==> config.mk <==
export PLATFORM = ihp-sg13g2
export DESIGN_NAME = runway_allocator
export DESIGN_NICKNAME = d
export VERILOG_FILES = /design/src/rtl/rwy_pkg.sv /design/src/rtl/runway_timer.sv /design/src/rtl/runway_allocator.sv
export SDC_FILE = /design/constraint.sdc
export NUM_CORES = 1
export LEC_CHECK = 0
export ABC_AREA = 1
export ABC_CLOCK_PERIOD_IN_PS = 3700
export BUFFER_PORTS_ARGS = -buffer_cell sg13g2_buf_4
export CAP_MARGIN = 20
export CORE_MARGIN = 18
export CORE_UTILIZATION = 55
export CTS_CLUSTER_DIAMETER = 80
export CTS_CLUSTER_SIZE = 8
export DETAILED_ROUTE_END_ITERATION = 8
export PLACE_DENSITY = 0.78
export SLEW_MARGIN = 10
export SYNTH_ARGS = -nofsm -noshare
export SYNTH_HDL_FRONTEND = slang
export SYNTH_SLANG_ARGS = --single-unit
export TNS_END_PERCENT = 100
==> constraint.sdc <==
create_clock -name clk -period 3.7 [get_ports clk]
set_clock_uncertainty 0.15 [all_clocks]
set_input_delay 0.925 -clock clk [delete_from_list [all_inputs] [get_ports clk]]
set_output_delay 0.925 -clock clk [all_outputs]
set_load 0.05 [all_outputs]
==> src/rtl/rwy_pkg.sv <==
// Shared constants and helpers for runway_allocator and its runway timers.
package rwy_pkg;

    localparam int PREF_LOW_BIT = 0;
    localparam int PASS_BIT     = 1;

    typedef enum logic [3:0] {
        SIG_IDLE = 4'b0000,
        SIG_RWY0 = 4'b1010,
        SIG_RWY1 = 4'b1011,
        SIG_DENY = 4'b1101
    } legacy_sig_e;

    // Runway index width, never below one bit.
    function automatic int rwy_idx_w(input int num_rwy);
        return (num_rwy > 1) ? $clog2(num_rwy) : 1;
    endfunction

endpackage

==> src/rtl/runway_timer.sv <==
// Per-runway occupancy timer: a load marks the runway busy for exactly HOLD_CYCLES cycles.
module runway_timer #(
    parameter int HOLD_CYCLES = 15
) (
    input  logic clk,
    input  logic rst,
    input  logic i_load,
    output logic o_busy
);

    localparam int CW = (HOLD_CYCLES > 1) ? $clog2(HOLD_CYCLES) : 1;

    logic [CW-1:0] r_cnt;
    logic          r_busy;

    // NOTE: state registers use non-blocking assignments so every flop samples pre-edge values.
    always_ff @(posedge clk or posedge rst) begin
        if (rst) begin
            r_cnt  <= '0;
            r_busy <= 1'b0;
        end else if (i_load) begin
            r_busy <= 1'b1;
            r_cnt  <= CW'(HOLD_CYCLES - 1);
        end else if (r_busy) begin
            if (r_cnt == '0) begin
                r_busy <= 1'b0;
            end else begin
                r_cnt <= r_cnt - 1'b1;
            end
        end
    end

    assign o_busy = r_busy;

endmodule

==> src/rtl/runway_allocator.sv <==
// Queued runway allocator: FIFO of requests, preference-based runway pick, head timeout deny.
// Define RWY_LEGACY_SIGNAL_EN to add the 4-bit legacy_signal output (two-runway builds only).
module runway_allocator
    import rwy_pkg::*;
#(
    parameter int NUM_RWY     = 2,
    parameter int HOLD_CYCLES = 15,
    parameter int QDEPTH      = 4,
    parameter int MAX_WAIT    = 31
) (
    input  logic                          clk,
    input  logic                          rst,
    input  logic                          req_valid,
    input  logic [1:0]                    req_type,
    output logic                          req_ready,
    output logic                          grant_valid,
    output logic                          grant_deny,
    output logic [rwy_idx_w(NUM_RWY)-1:0] grant_rwy,
    output logic [1:0]                    grant_type,
    output logic [NUM_RWY-1:0]            rwy_busy,
    output logic [$clog2(QDEPTH):0]       q_count
`ifdef RWY_LEGACY_SIGNAL_EN
    ,
    output logic [3:0]                    legacy_signal
`endif
);

    localparam int RW = rwy_idx_w(NUM_RWY);
    localparam int PW = $clog2(QDEPTH);
    localparam int CW = PW + 1;
    localparam int WW = $clog2(MAX_WAIT + 1);

    logic [1:0]    r_q [QDEPTH];
    logic [PW-1:0] r_wr_ptr;
    logic [PW-1:0] r_rd_ptr;
    logic [CW-1:0] r_count;
    logic          r_fresh;
    logic [WW-1:0] r_wait;
    logic          r_gv;
    logic          r_gd;
    logic [RW-1:0] r_grwy;
    logic [1:0]    r_gtype;

    logic               w_ready;
    logic               w_push;
    logic               w_pop;
    logic               w_head_ok;
    logic               w_any_free;
    logic               w_timeout;
    logic [1:0]         w_head_type;
    logic [RW-1:0]      w_pick;
    logic [CW-1:0]      w_count_nxt;
    logic [NUM_RWY-1:0] w_busy;
    logic [NUM_RWY-1:0] w_load;

    assign w_ready     = (r_count != CW'(QDEPTH));
    assign w_push      = req_valid && w_ready;
    assign w_head_type = r_q[r_rd_ptr];
    // An entry written at the last edge into an empty queue is not dispatchable until the next cycle.
    assign w_head_ok   = (r_count != '0) && !r_fresh;
    assign w_any_free  = |(~w_busy);
    assign w_timeout   = (r_wait == WW'(MAX_WAIT));
    assign w_pop       = w_head_ok && (w_any_free || w_timeout);
    assign w_count_nxt = r_count + CW'(w_push) - CW'(w_pop);

    // NOTE: every combinational output gets a default first, so no path can infer a latch.
    always_comb begin
        w_pick = '0;
        if (w_head_type[PREF_LOW_BIT]) begin
            for (int i = NUM_RWY - 1; i >= 0; i--) begin
                if (!w_busy[i]) w_pick = RW'(i);
            end
        end else begin
            for (int i = 0; i < NUM_RWY; i++) begin
                if (!w_busy[i]) w_pick = RW'(i);
            end
        end
    end

    for (genvar g = 0; g < NUM_RWY; g++) begin : g_rwy
        assign w_load[g] = w_pop && w_any_free && (w_pick == RW'(g));

        runway_timer #(
            .HOLD_CYCLES(HOLD_CYCLES)
        ) u_timer (
            .clk   (clk),
            .rst   (rst),
            .i_load(w_load[g]),
            .o_busy(w_busy[g])
        );
    end

    // NOTE: queue storage has no reset; the pointers and count alone define which entries are live.
    always_ff @(posedge clk) begin
        if (w_push) r_q[r_wr_ptr] <= req_type;
    end

    always_ff @(posedge clk or posedge rst) begin
        if (rst) begin
            r_wr_ptr <= '0;
            r_rd_ptr <= '0;
            r_count  <= '0;
            r_fresh  <= 1'b0;
            r_wait   <= '0;
            r_gv     <= 1'b0;
            r_gd     <= 1'b0;
            r_grwy   <= '0;
            r_gtype  <= '0;
        end else begin
            if (w_push) r_wr_ptr <= r_wr_ptr + 1'b1;
            if (w_pop)  r_rd_ptr <= r_rd_ptr + 1'b1;
            r_count <= w_count_nxt;
            r_fresh <= w_push && (w_count_nxt == CW'(1));
            r_wait  <= (!w_head_ok || w_pop) ? '0 : r_wait + 1'b1;
            r_gv    <= w_pop;
            r_gd    <= w_pop && !w_any_free;
            if (w_pop) begin
                r_grwy  <= w_any_free ? w_pick : '0;
                r_gtype <= {w_head_type[PASS_BIT], w_head_type[PREF_LOW_BIT]};
            end
        end
    end

    assign req_ready   = w_ready;
    assign grant_valid = r_gv;
    assign grant_deny  = r_gd;
    assign grant_rwy   = r_grwy;
    assign grant_type  = r_gtype;
    assign rwy_busy    = w_busy;
    assign q_count     = r_count;

`ifdef RWY_LEGACY_SIGNAL_EN
    if (NUM_RWY != 2) begin : g_legacy_check
        $error("runway_allocator: legacy signal output requires NUM_RWY == 2");
    end

    logic [3:0] r_legacy;

    always_ff @(posedge clk or posedge rst) begin
        if (rst) begin
            r_legacy <= SIG_IDLE;
        end else if (w_pop) begin
            if (!w_any_free)        r_legacy <= SIG_DENY;
            else if (w_pick == '0)  r_legacy <= SIG_RWY0;
            else                    r_legacy <= SIG_RWY1;
        end
    end

    assign legacy_signal = r_legacy;
`endif

endmodule

Word level (Yosys, flattened, before mapping)
Memories as Yosys holds them, arrays and structs flattened.
Cells that the tools add are included.
W data, S select, Z words.
- register bits: 28
- memory bits (writable): 8
- input bits: 5
- output and inout bits: 11
- logic and storage cells: 68
- memories kept: 1
- memory list (memory ; depth ; bits a word ; rd ports ; clocked after Yosys merged registers in ; wr ports ; RTL line ; text):
    r_q ; 4 ; 2 ; 1 ; 0 ; 1 ; runway_allocator.sv:33 ; logic [1:0] r_q [QDEPTH];
- $add $sub $neg: 7
- eq/ne operators: 5
- multiplexer cells: 19
- bitwise logic cells: 2
- reduce and logical (&&, ||, !) cells: 21
- operators with widths (operator ; count):
    $mux W4 ; 6
    $mux W1 ; 12
    $logic_and A1 B1 Y1 ; 8
    $logic_not A4 Y1 ; 2
    $sub A4 B1 Y4 const B ; 2
    $add A5 B1 Y5 const B ; 1
    $eq A5 B5 Y1 const B ; 1
    $mux W5 ; 1
    $add A2 B1 Y2 const B ; 2
    $ne A2 B1 Y1 const B ; 2
    $reduce_and A2 Y1 ; 2
    $reduce_bool A2 Y1 ; 2
    $add A3 B1 Y3 ; 1
    $eq A3 B1 Y1 const B ; 1
    $logic_not A1 Y1 ; 3
    $ne A3 B3 Y1 const B ; 1
    $reduce_bool A3 Y1 ; 1
    $sub A3 B1 Y3 ; 1
    $logic_or A1 B1 Y1 ; 2
    $not A2 Y2 ; 1
    $reduce_or A2 Y1 ; 1
    $not A1 Y1 ; 1

Longest topological paths before layout
Gate-level depths: netlist (run 1).
- depth after elaboration: 8
- mapped depth: 12
- mapped depth without buffers: 12

Cells and area by module
From an unflattened synthesis (run 1), not the netlist that was laid out.
- cell total of the unflattened synthesis: 190
- area, all modules: 3084.4 um^2
- modules (own cells, without submodules) (module ; times used ; cells each ; area each (um^2) ; seq. area each (um^2)):
    runway_allocator ; 1 ; 126 ; 2170.0 ; 1273.7
    runway_timer ; 2 ; 32 ; 457.2 ; 244.9

Least setup slack after synthesis (run 1)
Ideal clock, no wire load.
- path kind: input to register
- start: input port req_valid
- end: register r_fresh
- library setup time: 118 ps
- arrival: 1547 ps
- data required time: 3432 ps
- setup slack: 1885 ps
- stages on the path: 7
- path buffers: 0
- path through: nand2_2 -> nand3_1 -> xnor2_1 -> nand2_2 -> nand3_1 -> nand2_2 -> nor2b_2
- cells in the longest elaborated chain, start to end: 5
- RTL lines (item ; RTL line ; text):
    start, declared ; runway_allocator.sv:13 ; input logic req_valid,
    $logic_and A1 B1 Y1 ; runway_allocator.sv:57 ; assign w_push = req_valid && w_ready;
    $add A3 B1 Y3 ; runway_allocator.sv:64 ; assign w_count_nxt = r_count + CW'(w_push) - CW'(w_pop);
    $sub A3 B1 Y3 ; runway_allocator.sv:64 ;
    via w_count_nxt[2] ; runway_allocator.sv:52 ; logic [CW-1:0] w_count_nxt;
    $eq A3 B1 Y1 ; runway_allocator.sv:113 ; r_fresh <= w_push && (w_count_nxt == CW'(1));
    $logic_and A1 B1 Y1 ; runway_allocator.sv:113 ;
    end signal, assigned ; runway_allocator.sv:113 ;
    end, declared ; runway_allocator.sv:37 ; logic r_fresh;
The timed path passes the listed nets, and every way through them passes these cells.
A chain may end at the register's enable or synchronous reset.

Final worst setup path (run 1)
- start: register r_count[1], in the netlist q_count[1]
- end: output port req_ready
- cells in the longest elaborated chain, start to end: 1
- RTL lines (item ; RTL line ; text):
    start, declared ; runway_allocator.sv:36 ; logic [CW-1:0] r_count;
    start signal, assigned ; runway_allocator.sv:112 ; r_count <= w_count_nxt;
    $ne A3 B3 Y1 ; runway_allocator.sv:56 ; assign w_ready = (r_count != CW'(QDEPTH));
    end, declared ; runway_allocator.sv:15 ; output logic req_ready,
No other way between the ends.

==> results of run 1 <==
sequential cells by signal, indices dropped and copies added (netlist names):
| register | cells |
|---|---|
| grant_type | 2 |
| r_wr_ptr | 2 |
| grant_deny | 1 |
| r_wait | 5 |
| g_rwy.u_timer.o_busy | 2 |
| r_rd_ptr | 2 |
| g_rwy.u_timer.r_cnt | 8 |
| q_count | 3 |
| r_fresh | 1 |
| grant_valid | 1 |
| r_q | 8 |
| grant_rwy | 1 |
cells in the mapped netlist (all sizes together):
cell type,count,area share [%]
buf,2,0.50
nor3,4,1.2
nor2b,2,0.87
inv,28,5.2
nor2,13,3.3
mux2,2,1.2
a21oi,7,2.5
xor2,1,0.50
nand3b,1,0.43
dfrbpq,36,60
nand2,36,10
tiehi,1,0.25
nand2b,3,0.93
a22oi,1,0.37
xnor2,8,4.0
o21ai,18,5.6
nand3,9,2.8
cells by family after synthesis:
family                 Yosys count  synth area share [%]
buffers and inverters           30                  5.70
AO/OA/AOI/OAI                   26                  8.49
multiplexers                     2                  1.24
AND/OR/NAND/NOR                 68                  19.6
XOR/XNOR                         9                  4.46
flip-flops                      36                  60.2
other                            1                 0.248
worst paths after layout:
kind / start / to / slack [ps] / depth (start not counted)
min in group asynchronous: rst / q_count[2]$_DFF_PP0_ / 790 / 2
max in group asynchronous: rst / g_rwy[1].u_timer.r_cnt[1]$_DFFE_PP0P_ / 2110 / 4
worst max register to register: q_count[1]$_DFF_PP0_ / r_fresh$_DFF_PP0_ / 2230 / 9
worst min register to register: r_wr_ptr[0]$_DFFE_PP0P_ / r_wr_ptr[0]$_DFFE_PP0P_ / 130 / 1
worst min-delay path: r_wr_ptr[0]$_DFFE_PP0P_ / r_wr_ptr[0]$_DFFE_PP0P_ / 130 / 1
worst max-delay path: q_count[1]$_DFF_PP0_ / req_ready / 1820 / 3
per-layer routing:
| metal | vias to the layer above | GRT usage, % |
|---|---|---|
| Metal2 | 533 | 15.5 |
| Metal1 | 639 | - |
| Metal3 | 22 | 7.90 |
| Metal4 | 0 | 0 |
| Metal5 | - | 0 |
area by class of cell:
| class | count | share of cell area, % |
|---|---|---|
| clock inverters | 4 | 0.647 |
| clock buffers | 9 | 3.88 |
| flip-flops and latches | 36 | 52.4 |
| repair buffers | 19 | 7.34 |
| multi-input cells | 105 | 29.4 |
| inverters | 28 | 4.53 |
| tie cells | 8 | 1.73 |
power breakdown:
part	total (mW)	internal (mW)	switching, mW
combinational	0.548	0.211	0.337
sequential	0.857	0.781	0.0758
clock	0.179	0.0922	0.0866
total	1.58	1.08	0.499
==> out/qor.yml, run 1 <==
global_routing:
  grt_antenna_before_repair: 0
  grt_start_max_net_pins: 9
  grt_first_pass_wirelength_um: 7260
  vias_in_the_first_global_route: 1254
  grt_usage_pct: 5.58
  total_congestion_overflow_after_global_routing: 0
routing:
  wl_metal2_um: 2320
  detailroute.wirelength.metal3_um: 1780
  finalWirelength_um: 4280
  wl_metal4_um: 173
  avgViaCountPerCell: 5.71
  via_count: 1194
  detail_route.iter0.violations: 80
  topRoutingLayerUsed: "Metal4"
  dr.pass1.iters: 4
  antenna_violating_nets_post_route: 0
  avgRoutedWirePerCell_um: 20.5
  detail_route.drc_violations: 0
final_layout:
  finish.utilization_pct: 64.6
  regArea_um2: 1760
  antenna_diode_instance_count: 0
  fillCellCount: 266
  finish.instance_area_um2: 3360
  most-common-layout-cells: "36 x sg13g2_dfrbpq_1, 32 x sg13g2_inv_1, 27 x sg13g2_nand2_1, 24 x sg13g2_buf_4, 18 x sg13g2_o21ai_1"
  drive_above_1_share_pct: 18.2
  syn2layout_area_growth_pct: 14.9
  multiInputGateArea_um2: 991
  final_cell_count_no_fill: 209
  layout.cells.most_common: "sg13g2_dfrbpq_1"
  design.final.nets: 212
worst_setup_path:
  worst_path_largest_cell_delay_ps: 260
  critical_path.startpoint_type: "flop"
  worst-endpoint-required_ps: 2620
  critPathKind: "reg2out"
  critPathMaxFanout: 6
  cp_slowest_cell: "sg13g2_dfrbpq_1"
  path_cells: "nor2_2 -> nand2_1 -> buf_4"
  cp_top_family: "flip-flops"
  crit_buf_inv: 1
  worstSetupEndpointType: "output port"
  worst_ep_arrival_time_ps: 810
synthesis:
  yosys_synthesis_warning_count: 1
  synth_seq_cells: 36
  synthesis.instances: 172
  syn_avg_cell_area_um2: 17.0
  yosysUniqueCellTypes: 20
  synth-seq-area-share_pct: 60.2
  syn-cell-area_um2: 2930
floorplanning:
  fp.dieW_um: 109
  boundaryPins: 16
  num_tap_cells: 0
  rows: 19
  die_area_um2: 11900
  die_h_um: 109
  floorplan.core_area_um2: 5210
  initial_utilization_pct: 56.3
timing:
  final-setup-viol-count: 0
  layout_min_cycle_time_ps: 1880
  worst_hold_slack_ps: 135
  tightestPinTransition_ps: 225
  fanout_violations: 0
  period_share_pct: 50.9
  max_freq_ghz: 0.531
  timing.slew.headroom_pct: 91.0
  final_critical_path_setup_slack_ps: 1820
  grt_setup_unrepaired: "false"
  setup_tns_ps: 0
  hold_viol: 0
  slew_viol_final: 0
clock_tree:
  h-tree-depth: 3
  post_cts_hold_buffer_count: 0
  root_buffer: "sg13g2_buf_4"
  postCtsResizedCells: 0
  tritoncts: "built"
  postCtsSetupRepairBufs: 0
  worst_setup_hold_path_clk_slew_ps: 40
  worst_skew_pair_latency_ps: 220
  clock_sinks: 36
  clock_path_buffers: 2
  number_of_buffers_created_by_cts: 9
placed_design:
  gp_congestion: 0.501
  placement.io_buffers: 15
  hpwlAfterDp_um: 3320
  dp_cells: 196
  preCtsSetupSlack_ps: 1720
  dpl_cell_area_um2: 3210
power_and_ir_drop:
  power.static_leakage_nw: 133
  peakVddDrop_mv: 6.05
  power.density_nw_per_um2: 471
  totalPowerFinal_mw: 1.58
job:
  max_cap_violations: 0
hold_path:
  hold_path.class: "reg2reg"
run_status:
  outcome: "complete, no violations"
Note: power is estimated with default switching activity, not from simulation.
==> inputs of run 2 (changes only) <==
--- a/config.mk
+++ b/config.mk
@@ -5,16 +5,16 @@
 export SDC_FILE = /design/constraint.sdc
 export NUM_CORES = 1
 export LEC_CHECK = 0
-export ABC_AREA = 1
-export ABC_CLOCK_PERIOD_IN_PS = 3700
+export ABC_AREA = 0
+export ABC_CLOCK_PERIOD_IN_PS = 1700
 export BUFFER_PORTS_ARGS = -buffer_cell sg13g2_buf_4
 export CAP_MARGIN = 20
 export CORE_MARGIN = 18
-export CORE_UTILIZATION = 55
+export CORE_UTILIZATION = 52
 export CTS_CLUSTER_DIAMETER = 80
 export CTS_CLUSTER_SIZE = 8
 export DETAILED_ROUTE_END_ITERATION = 8
-export PLACE_DENSITY = 0.78
+export PLACE_DENSITY = 0.77
 export SLEW_MARGIN = 10
 export SYNTH_ARGS = -nofsm -noshare
 export SYNTH_HDL_FRONTEND = slang
==> constraint.sdc (replaced) <==
create_clock -name clk -period 1.7 [get_ports clk]
set_clock_uncertainty 0.15 [all_clocks]
set_input_delay 0.425 -clock clk [delete_from_list [all_inputs] [get_ports clk]]
set_output_delay 0.425 -clock clk [all_outputs]
set_load 0.05 [all_outputs]
==> out/qor.yml, run 2 <==
placed_design:
  gp_congestion: 0.474
  dpl_cell_area_um2: 3270
  preCtsSetupSlack_ps: 282
  hpwlAfterDp_um: 3530
  placement.io_buffers: 15
  dp_cells: 178
final_layout:
  antenna_diode_instance_count: 0
  most-common-layout-cells: "36 x sg13g2_dfrbpq_1, 24 x sg13g2_buf_4, 15 x sg13g2_inv_1"
  syn2layout_area_growth_pct: 13.9
  finish.instance_area_um2: 3420
  drive_above_1_share_pct: 14.1
  final_cell_count_no_fill: 191
  design.final.nets: 194
  largest_registers: "g_rwy.u_timer.r_cnt (8), r_q (8), r_wait (5)"
  layout.cells.most_common: "sg13g2_dfrbpq_1"
clock_tree:
  tritoncts: "built"
  clock_path_buffers: 2
  postCtsResizedCells: 0
  postCtsSetupRepairBufs: 0
  post_cts_hold_buffer_count: 0
  worst_skew_pair_latency_ps: 220
  h-tree-depth: 3
  worst_setup_hold_path_clk_slew_ps: 40
  number_of_buffers_created_by_cts: 9
  root_buffer: "sg13g2_buf_4"
  clock_sinks: 36
timing:
  layout_min_cycle_time_ps: 1460
  timing.slew.headroom_pct: 87.5
  tightestPinTransition_ps: 314
  setup_tns_ps: 0
  worst_hold_slack_ps: 164
  slew_viol_final: 0
  grt_setup_unrepaired: "false"
  fanout_violations: 0
  final-setup-viol-count: 0
  final_critical_path_setup_slack_ps: 239
  max_freq_ghz: 0.685
  period_share_pct: 85.9
  hold_viol: 0
floorplanning:
  fp.dieW_um: 112
  die_h_um: 112
  rows: 19
  num_tap_cells: 0
  initial_utilization_pct: 55.5
  die_area_um2: 12500
  floorplan.core_area_um2: 5410
  boundaryPins: 16
synthesis:
  synth_flop_cell: "sg13g2_dfrbpq_1"
  yosys_synthesis_warning_count: 1
  synth_seq_cells: 36
  synth-seq-area-share_pct: 58.7
  synth.most_common_cell: "sg13g2_dfrbpq_1"
  syn_avg_cell_area_um2: 19.5
  synth_largest_area_cell: "sg13g2_dfrbpq_1"
  syn-cell-area_um2: 3000
  synthTopCellsByArea: "sg13g2_dfrbpq_1 59%, sg13g2_mux2_1 4.8%, sg13g2_o21ai_1 3.6%"
  synthesis.instances: 154
  share_of_the_synthesized_area_in_the_top_cell_type_pct: 58.7
  synth.top_cells.by_count: "36 x sg13g2_dfrbpq_1, 12 x sg13g2_nand2_1, 12 x sg13g2_nor2_1, 12 x sg13g2_o21ai_1, 11 x sg13g2_inv_1"
  yosysUniqueCellTypes: 26
worst_setup_path:
  worst-r2r-setup-slack_ps: 330
  cp_slowest_cell: "sg13g2_dfrbpq_1"
  critPathMaxFanout: 6
  depth_of_the_most_critical_reg_to_reg_path: 5
  critical_path.startpoint_type: "flop"
  worst-endpoint-required_ps: 1120
  worst_path_largest_cell_delay_ps: 210
  cp_top_family: "buffers and inverters"
  crit_buf_inv: 2
  path_depth: 4
  path_cells: "buf_1 -> nor2b_1 -> nand2_1 -> buf_4"
  critPathKind: "reg2out"
  reg2reg_from: "q_count[0]$_DFF_PP0_"
  worstSetupEndpointType: "output port"
  critical_path.reg2reg.endpoint: "r_q[1][1]$_DFFE_PP_"
  worst_ep_arrival_time_ps: 890
global_routing:
  vias_in_the_first_global_route: 1273
  grt_antenna_before_repair: 0
  total_congestion_overflow_after_global_routing: 0
  grt_usage_pct: 5.80
  grt_start_max_net_pins: 9
  grt_first_pass_wirelength_um: 7920
routing:
  avgRoutedWirePerCell_um: 23.9
  detail_route.drc_violations: 0
  avgViaCountPerCell: 6.18
  wl_metal4_um: 90
  dr.pass1.iters: 4
  detail_route.iter0.violations: 90
  wl_metal2_um: 2600
  detailroute.wirelength.metal3_um: 1870
  finalWirelength_um: 4560
  via_count: 1181
  antenna_violating_nets_post_route: 0
hold_path:
  worst_hold_path_ep: "grant_rwy$_DFFE_PP0P_"
  hold_path.class: "reg2reg"
  hold_path.startpoint: "grant_rwy$_DFFE_PP0P_"
  hold_depth: 2
run_status:
  outcome: "complete, no violations"
job:
  max_cap_violations: 0
power_and_ir_drop:
  power.density_nw_per_um2: 977
  power.static_leakage_nw: 143
  peakVddDrop_mv: 6.83
## run 2: changes by cell type in the layout (fill, tap and decap cells not counted), moves of 4 or more
cell / before / now
sg13g2_o21ai_1: 18 / 12
sg13g2_nand2_1: 27 / 12
sg13g2_a21o_1: 0 / 4
sg13g2_mux2_1: 2 / 8
sg13g2_nand2_2: 9 / 0
sg13g2_inv_1: 32 / 15
## run 2: power by group
part,switching [mW],internal [mW]
sequential,0.221,1.67
combinational,0.561,0.498
clock,0.192,0.201
## run 2: final cells by class
type	instances	area (um^2)
Clock buffer	9	131
Clock inverter	4	21.8
Fill cell	274	1990
Inverter	11	59.9
Multi-Input combinational cell	103	1140
Sequential cell	36	1760
Tie cell	8	58.1
Timing Repair Buffer	20	254
## run 2: logic make-up (layout without fill, tap and decap cells)
logic type      Yosys count  count (layout)  share of synthesized area (%)
compound gates           24              24                           7.91
mux                      13              13                           9.36
simple gates             59              59                           17.1
flops                    36              36                           58.7
buf+inv                  14              44                           3.26
other cells               1               8                          0.242
xor+xnor                  7               7                           3.38
## run 2: worst max-delay path by stage
stage	startpoint	end	slack, ps
global route	q_count[0]$_DFF_PP0_	req_ready	150
global placement	req_valid	r_q[1][0]$_DFFE_PP_	310
floorplan	q_count[2]$_DFF_PP0_	r_q[3][0]$_DFFE_PP_	310
detailed placement	req_valid	r_q[1][1]$_DFFE_PP_	280
CTS	q_count[0]$_DFF_PP0_	req_ready	230
finish	q_count[0]$_DFF_PP0_	req_ready	240
## run 2: per-stage QoR
step | total power [mW] | utilization [%]
6_report | 3.35 | 63.3
5_1_grt | 3.55 | 63.3
4_1_cts | 3.37 | 63.3
3_5_place_dp | 2.98 | 60.4
3_3_place_gp | 2.91 | 60.4
2_1_floorplan | 2.67 | -
## run 2: per-layer routing
| layer | part of all wire (%) | GRT usage, % | vias up |
|---|---|---|---|
| Metal4 | 2.0 | 0 | 0 |
| Metal3 | 41 | 8.32 | 23 |
| Metal2 | 57 | 15.9 | 530 |
| Metal1 | - | - | 628 |
| Metal5 | 0 | 0 | - |
## run 2: worst reg2reg max path, delay by kind of cell (launching register included)
family | cells | stage delay [ps]
simple gates | 2 | 340
mux | 1 | 230
flops | 1 | 220
compound gates | 1 | 170
buf+inv | 1 | 150
==> inputs of run 3 (changes only) <==
--- a/config.mk
+++ b/config.mk
@@ -9,7 +9,6 @@
 export ABC_CLOCK_PERIOD_IN_PS = 1700
 export BUFFER_PORTS_ARGS = -buffer_cell sg13g2_buf_4
 export CAP_MARGIN = 20
-export CORE_MARGIN = 18
 export CORE_UTILIZATION = 52
 export CTS_CLUSTER_DIAMETER = 80
 export CTS_CLUSTER_SIZE = 8
==> out/qor.yml, run 3 (synthesis results as in run 2) <==
run_status:
  outcome: "complete, no violations"
timing:
  period_share_pct: 84.6
  setup_tns_ps: 0
  fanout_violations: 0
  worst_hold_slack_ps: 152
  max_freq_ghz: 0.695
  tightestPinTransition_ps: 303
  hold_viol: 0
  slew_viol_final: 0
  timing.slew.headroom_pct: 87.9
  grt_setup_unrepaired: "false"
  final-setup-viol-count: 0
  layout_min_cycle_time_ps: 1440
final_layout:
  most-common-layout-cells: "36 x sg13g2_dfrbpq_1, 24 x sg13g2_buf_4, 15 x sg13g2_inv_1"
  layout.cells.most_common: "sg13g2_dfrbpq_1"
  antenna_diode_instance_count: 0
  largest_registers: "g_rwy.u_timer.r_cnt (8), r_q (8), r_wait (5)"
  design.final.nets: 194
  finish.utilization_pct: 63.3
  finish.instance_area_um2: 3420
  syn2layout_area_growth_pct: 13.9
  drive_above_1_share_pct: 14.1
routing:
  finalWirelength_um: 4310
  avgViaCountPerCell: 6.31
  detail_route.drc_violations: 0
  avgRoutedWirePerCell_um: 22.6
  dr.pass1.iters: 4
  via_count: 1205
  detail_route.iter0.violations: 83
  antenna_violating_nets_post_route: 0
global_routing:
  grt_start_max_net_pins: 9
  total_congestion_overflow_after_global_routing: 0
  grt_antenna_before_repair: 0
  grt_first_pass_wirelength_um: 7290
  vias_in_the_first_global_route: 1196
  grt_usage_pct: 5.46
job:
  max_cap_violations: 0
worst_setup_path:
  worst-endpoint-required_ps: 1120
  path_cells: "buf_1 -> nor2b_1 -> nand2_1 -> buf_4"
  critPathKind: "reg2out"
  critical_path.startpoint_type: "flop"
  worst_path_largest_cell_delay_ps: 210
  cp_slowest_cell: "sg13g2_dfrbpq_1"
  worst_ep_arrival_time_ps: 860
  critPathMaxFanout: 6
  worstSetupEndpointType: "output port"
clock_tree:
  post_cts_hold_buffer_count: 0
  clock_sinks: 36
  worst_skew_pair_latency_ps: 220
  worst_setup_hold_path_clk_slew_ps: 40
  tritoncts: "built"
  number_of_buffers_created_by_cts: 9
  root_buffer: "sg13g2_buf_4"
  postCtsResizedCells: 0
  h-tree-depth: 3
  clock_path_buffers: 2
  postCtsSetupRepairBufs: 0
floorplanning:
  num_tap_cells: 0
  die_h_um: 111
  initial_utilization_pct: 55.5
  boundaryPins: 16
  rows: 19
  fp.dieW_um: 111
  die_area_um2: 12300
  floorplan.core_area_um2: 5410
hold_path:
  hold_path.class: "reg2reg"
placed_design:
  dpl_cell_area_um2: 3270
  hpwlAfterDp_um: 3370
  gp_congestion: 0.474
  placement.io_buffers: 15
power_and_ir_drop:
  power.density_nw_per_um2: 974
  power.static_leakage_nw: 146
  peakVddDrop_mv: 3.56
  totalPowerFinal_mw: 3.33
## run 3: final timing paths
path,cells after the start,to,slack [ps],startpoint
max,4,req_ready,260,q_count[0]$_DFF_PP0_
min,2,grant_rwy$_DFFE_PP0P_,150,grant_rwy$_DFFE_PP0P_
max reg2reg,5,r_q[1][0]$_DFFE_PP_,340,q_count[0]$_DFF_PP0_
min reg2reg,2,grant_rwy$_DFFE_PP0P_,150,grant_rwy$_DFFE_PP0P_
max in group asynchronous,3,r_wr_ptr[1]$_DFFE_PP0P_,710,rst
min in group asynchronous,2,g_rwy[0].u_timer.r_cnt[2]$_DFFE_PP0P_,380,rst
## run 3: per-layer routing
metal / track usage (%) / routed length [um] / vias up / part of all wire, %
Metal1: - / - / 633 / -
Metal5: 0 / 0 / - / 0
Metal4: 0 / 141 / 0 / 3.3
Metal3: 7.80 / 1770 / 34 / 41
Metal2: 15.0 / 2400 / 538 / 56
## run 3: final cells by class
cell class              instances  area [um^2]
tie cells                       8         58.1
repair buffers                 20          254
multi-input cells             103         1140
fillers                       263         1990
flip-flops and latches         36         1760
inverters                      11         59.9
clock buffers                   9          131
clock inverters                 4         21.8
## run 3: where the power goes
part	switching, mW	internal [mW]
clock network	0.186	0.201
registers	0.219	1.67
logic	0.557	0.498
total	0.962	2.37
## run 3: worst max-delay path, delay by kind of cell (launching register included)
family	cells	cell delay (ps)
flops	1	210
buf+inv	2	250
simple gates	2	180
## run 3: stage by stage
step / std cells / worst slack (ps)
floorplan: 161 / 306
global placement: 178 / 310
detailed placement: 178 / 292
CTS: 191 / 247
global route: 191 / 167
finish: 191 / 261
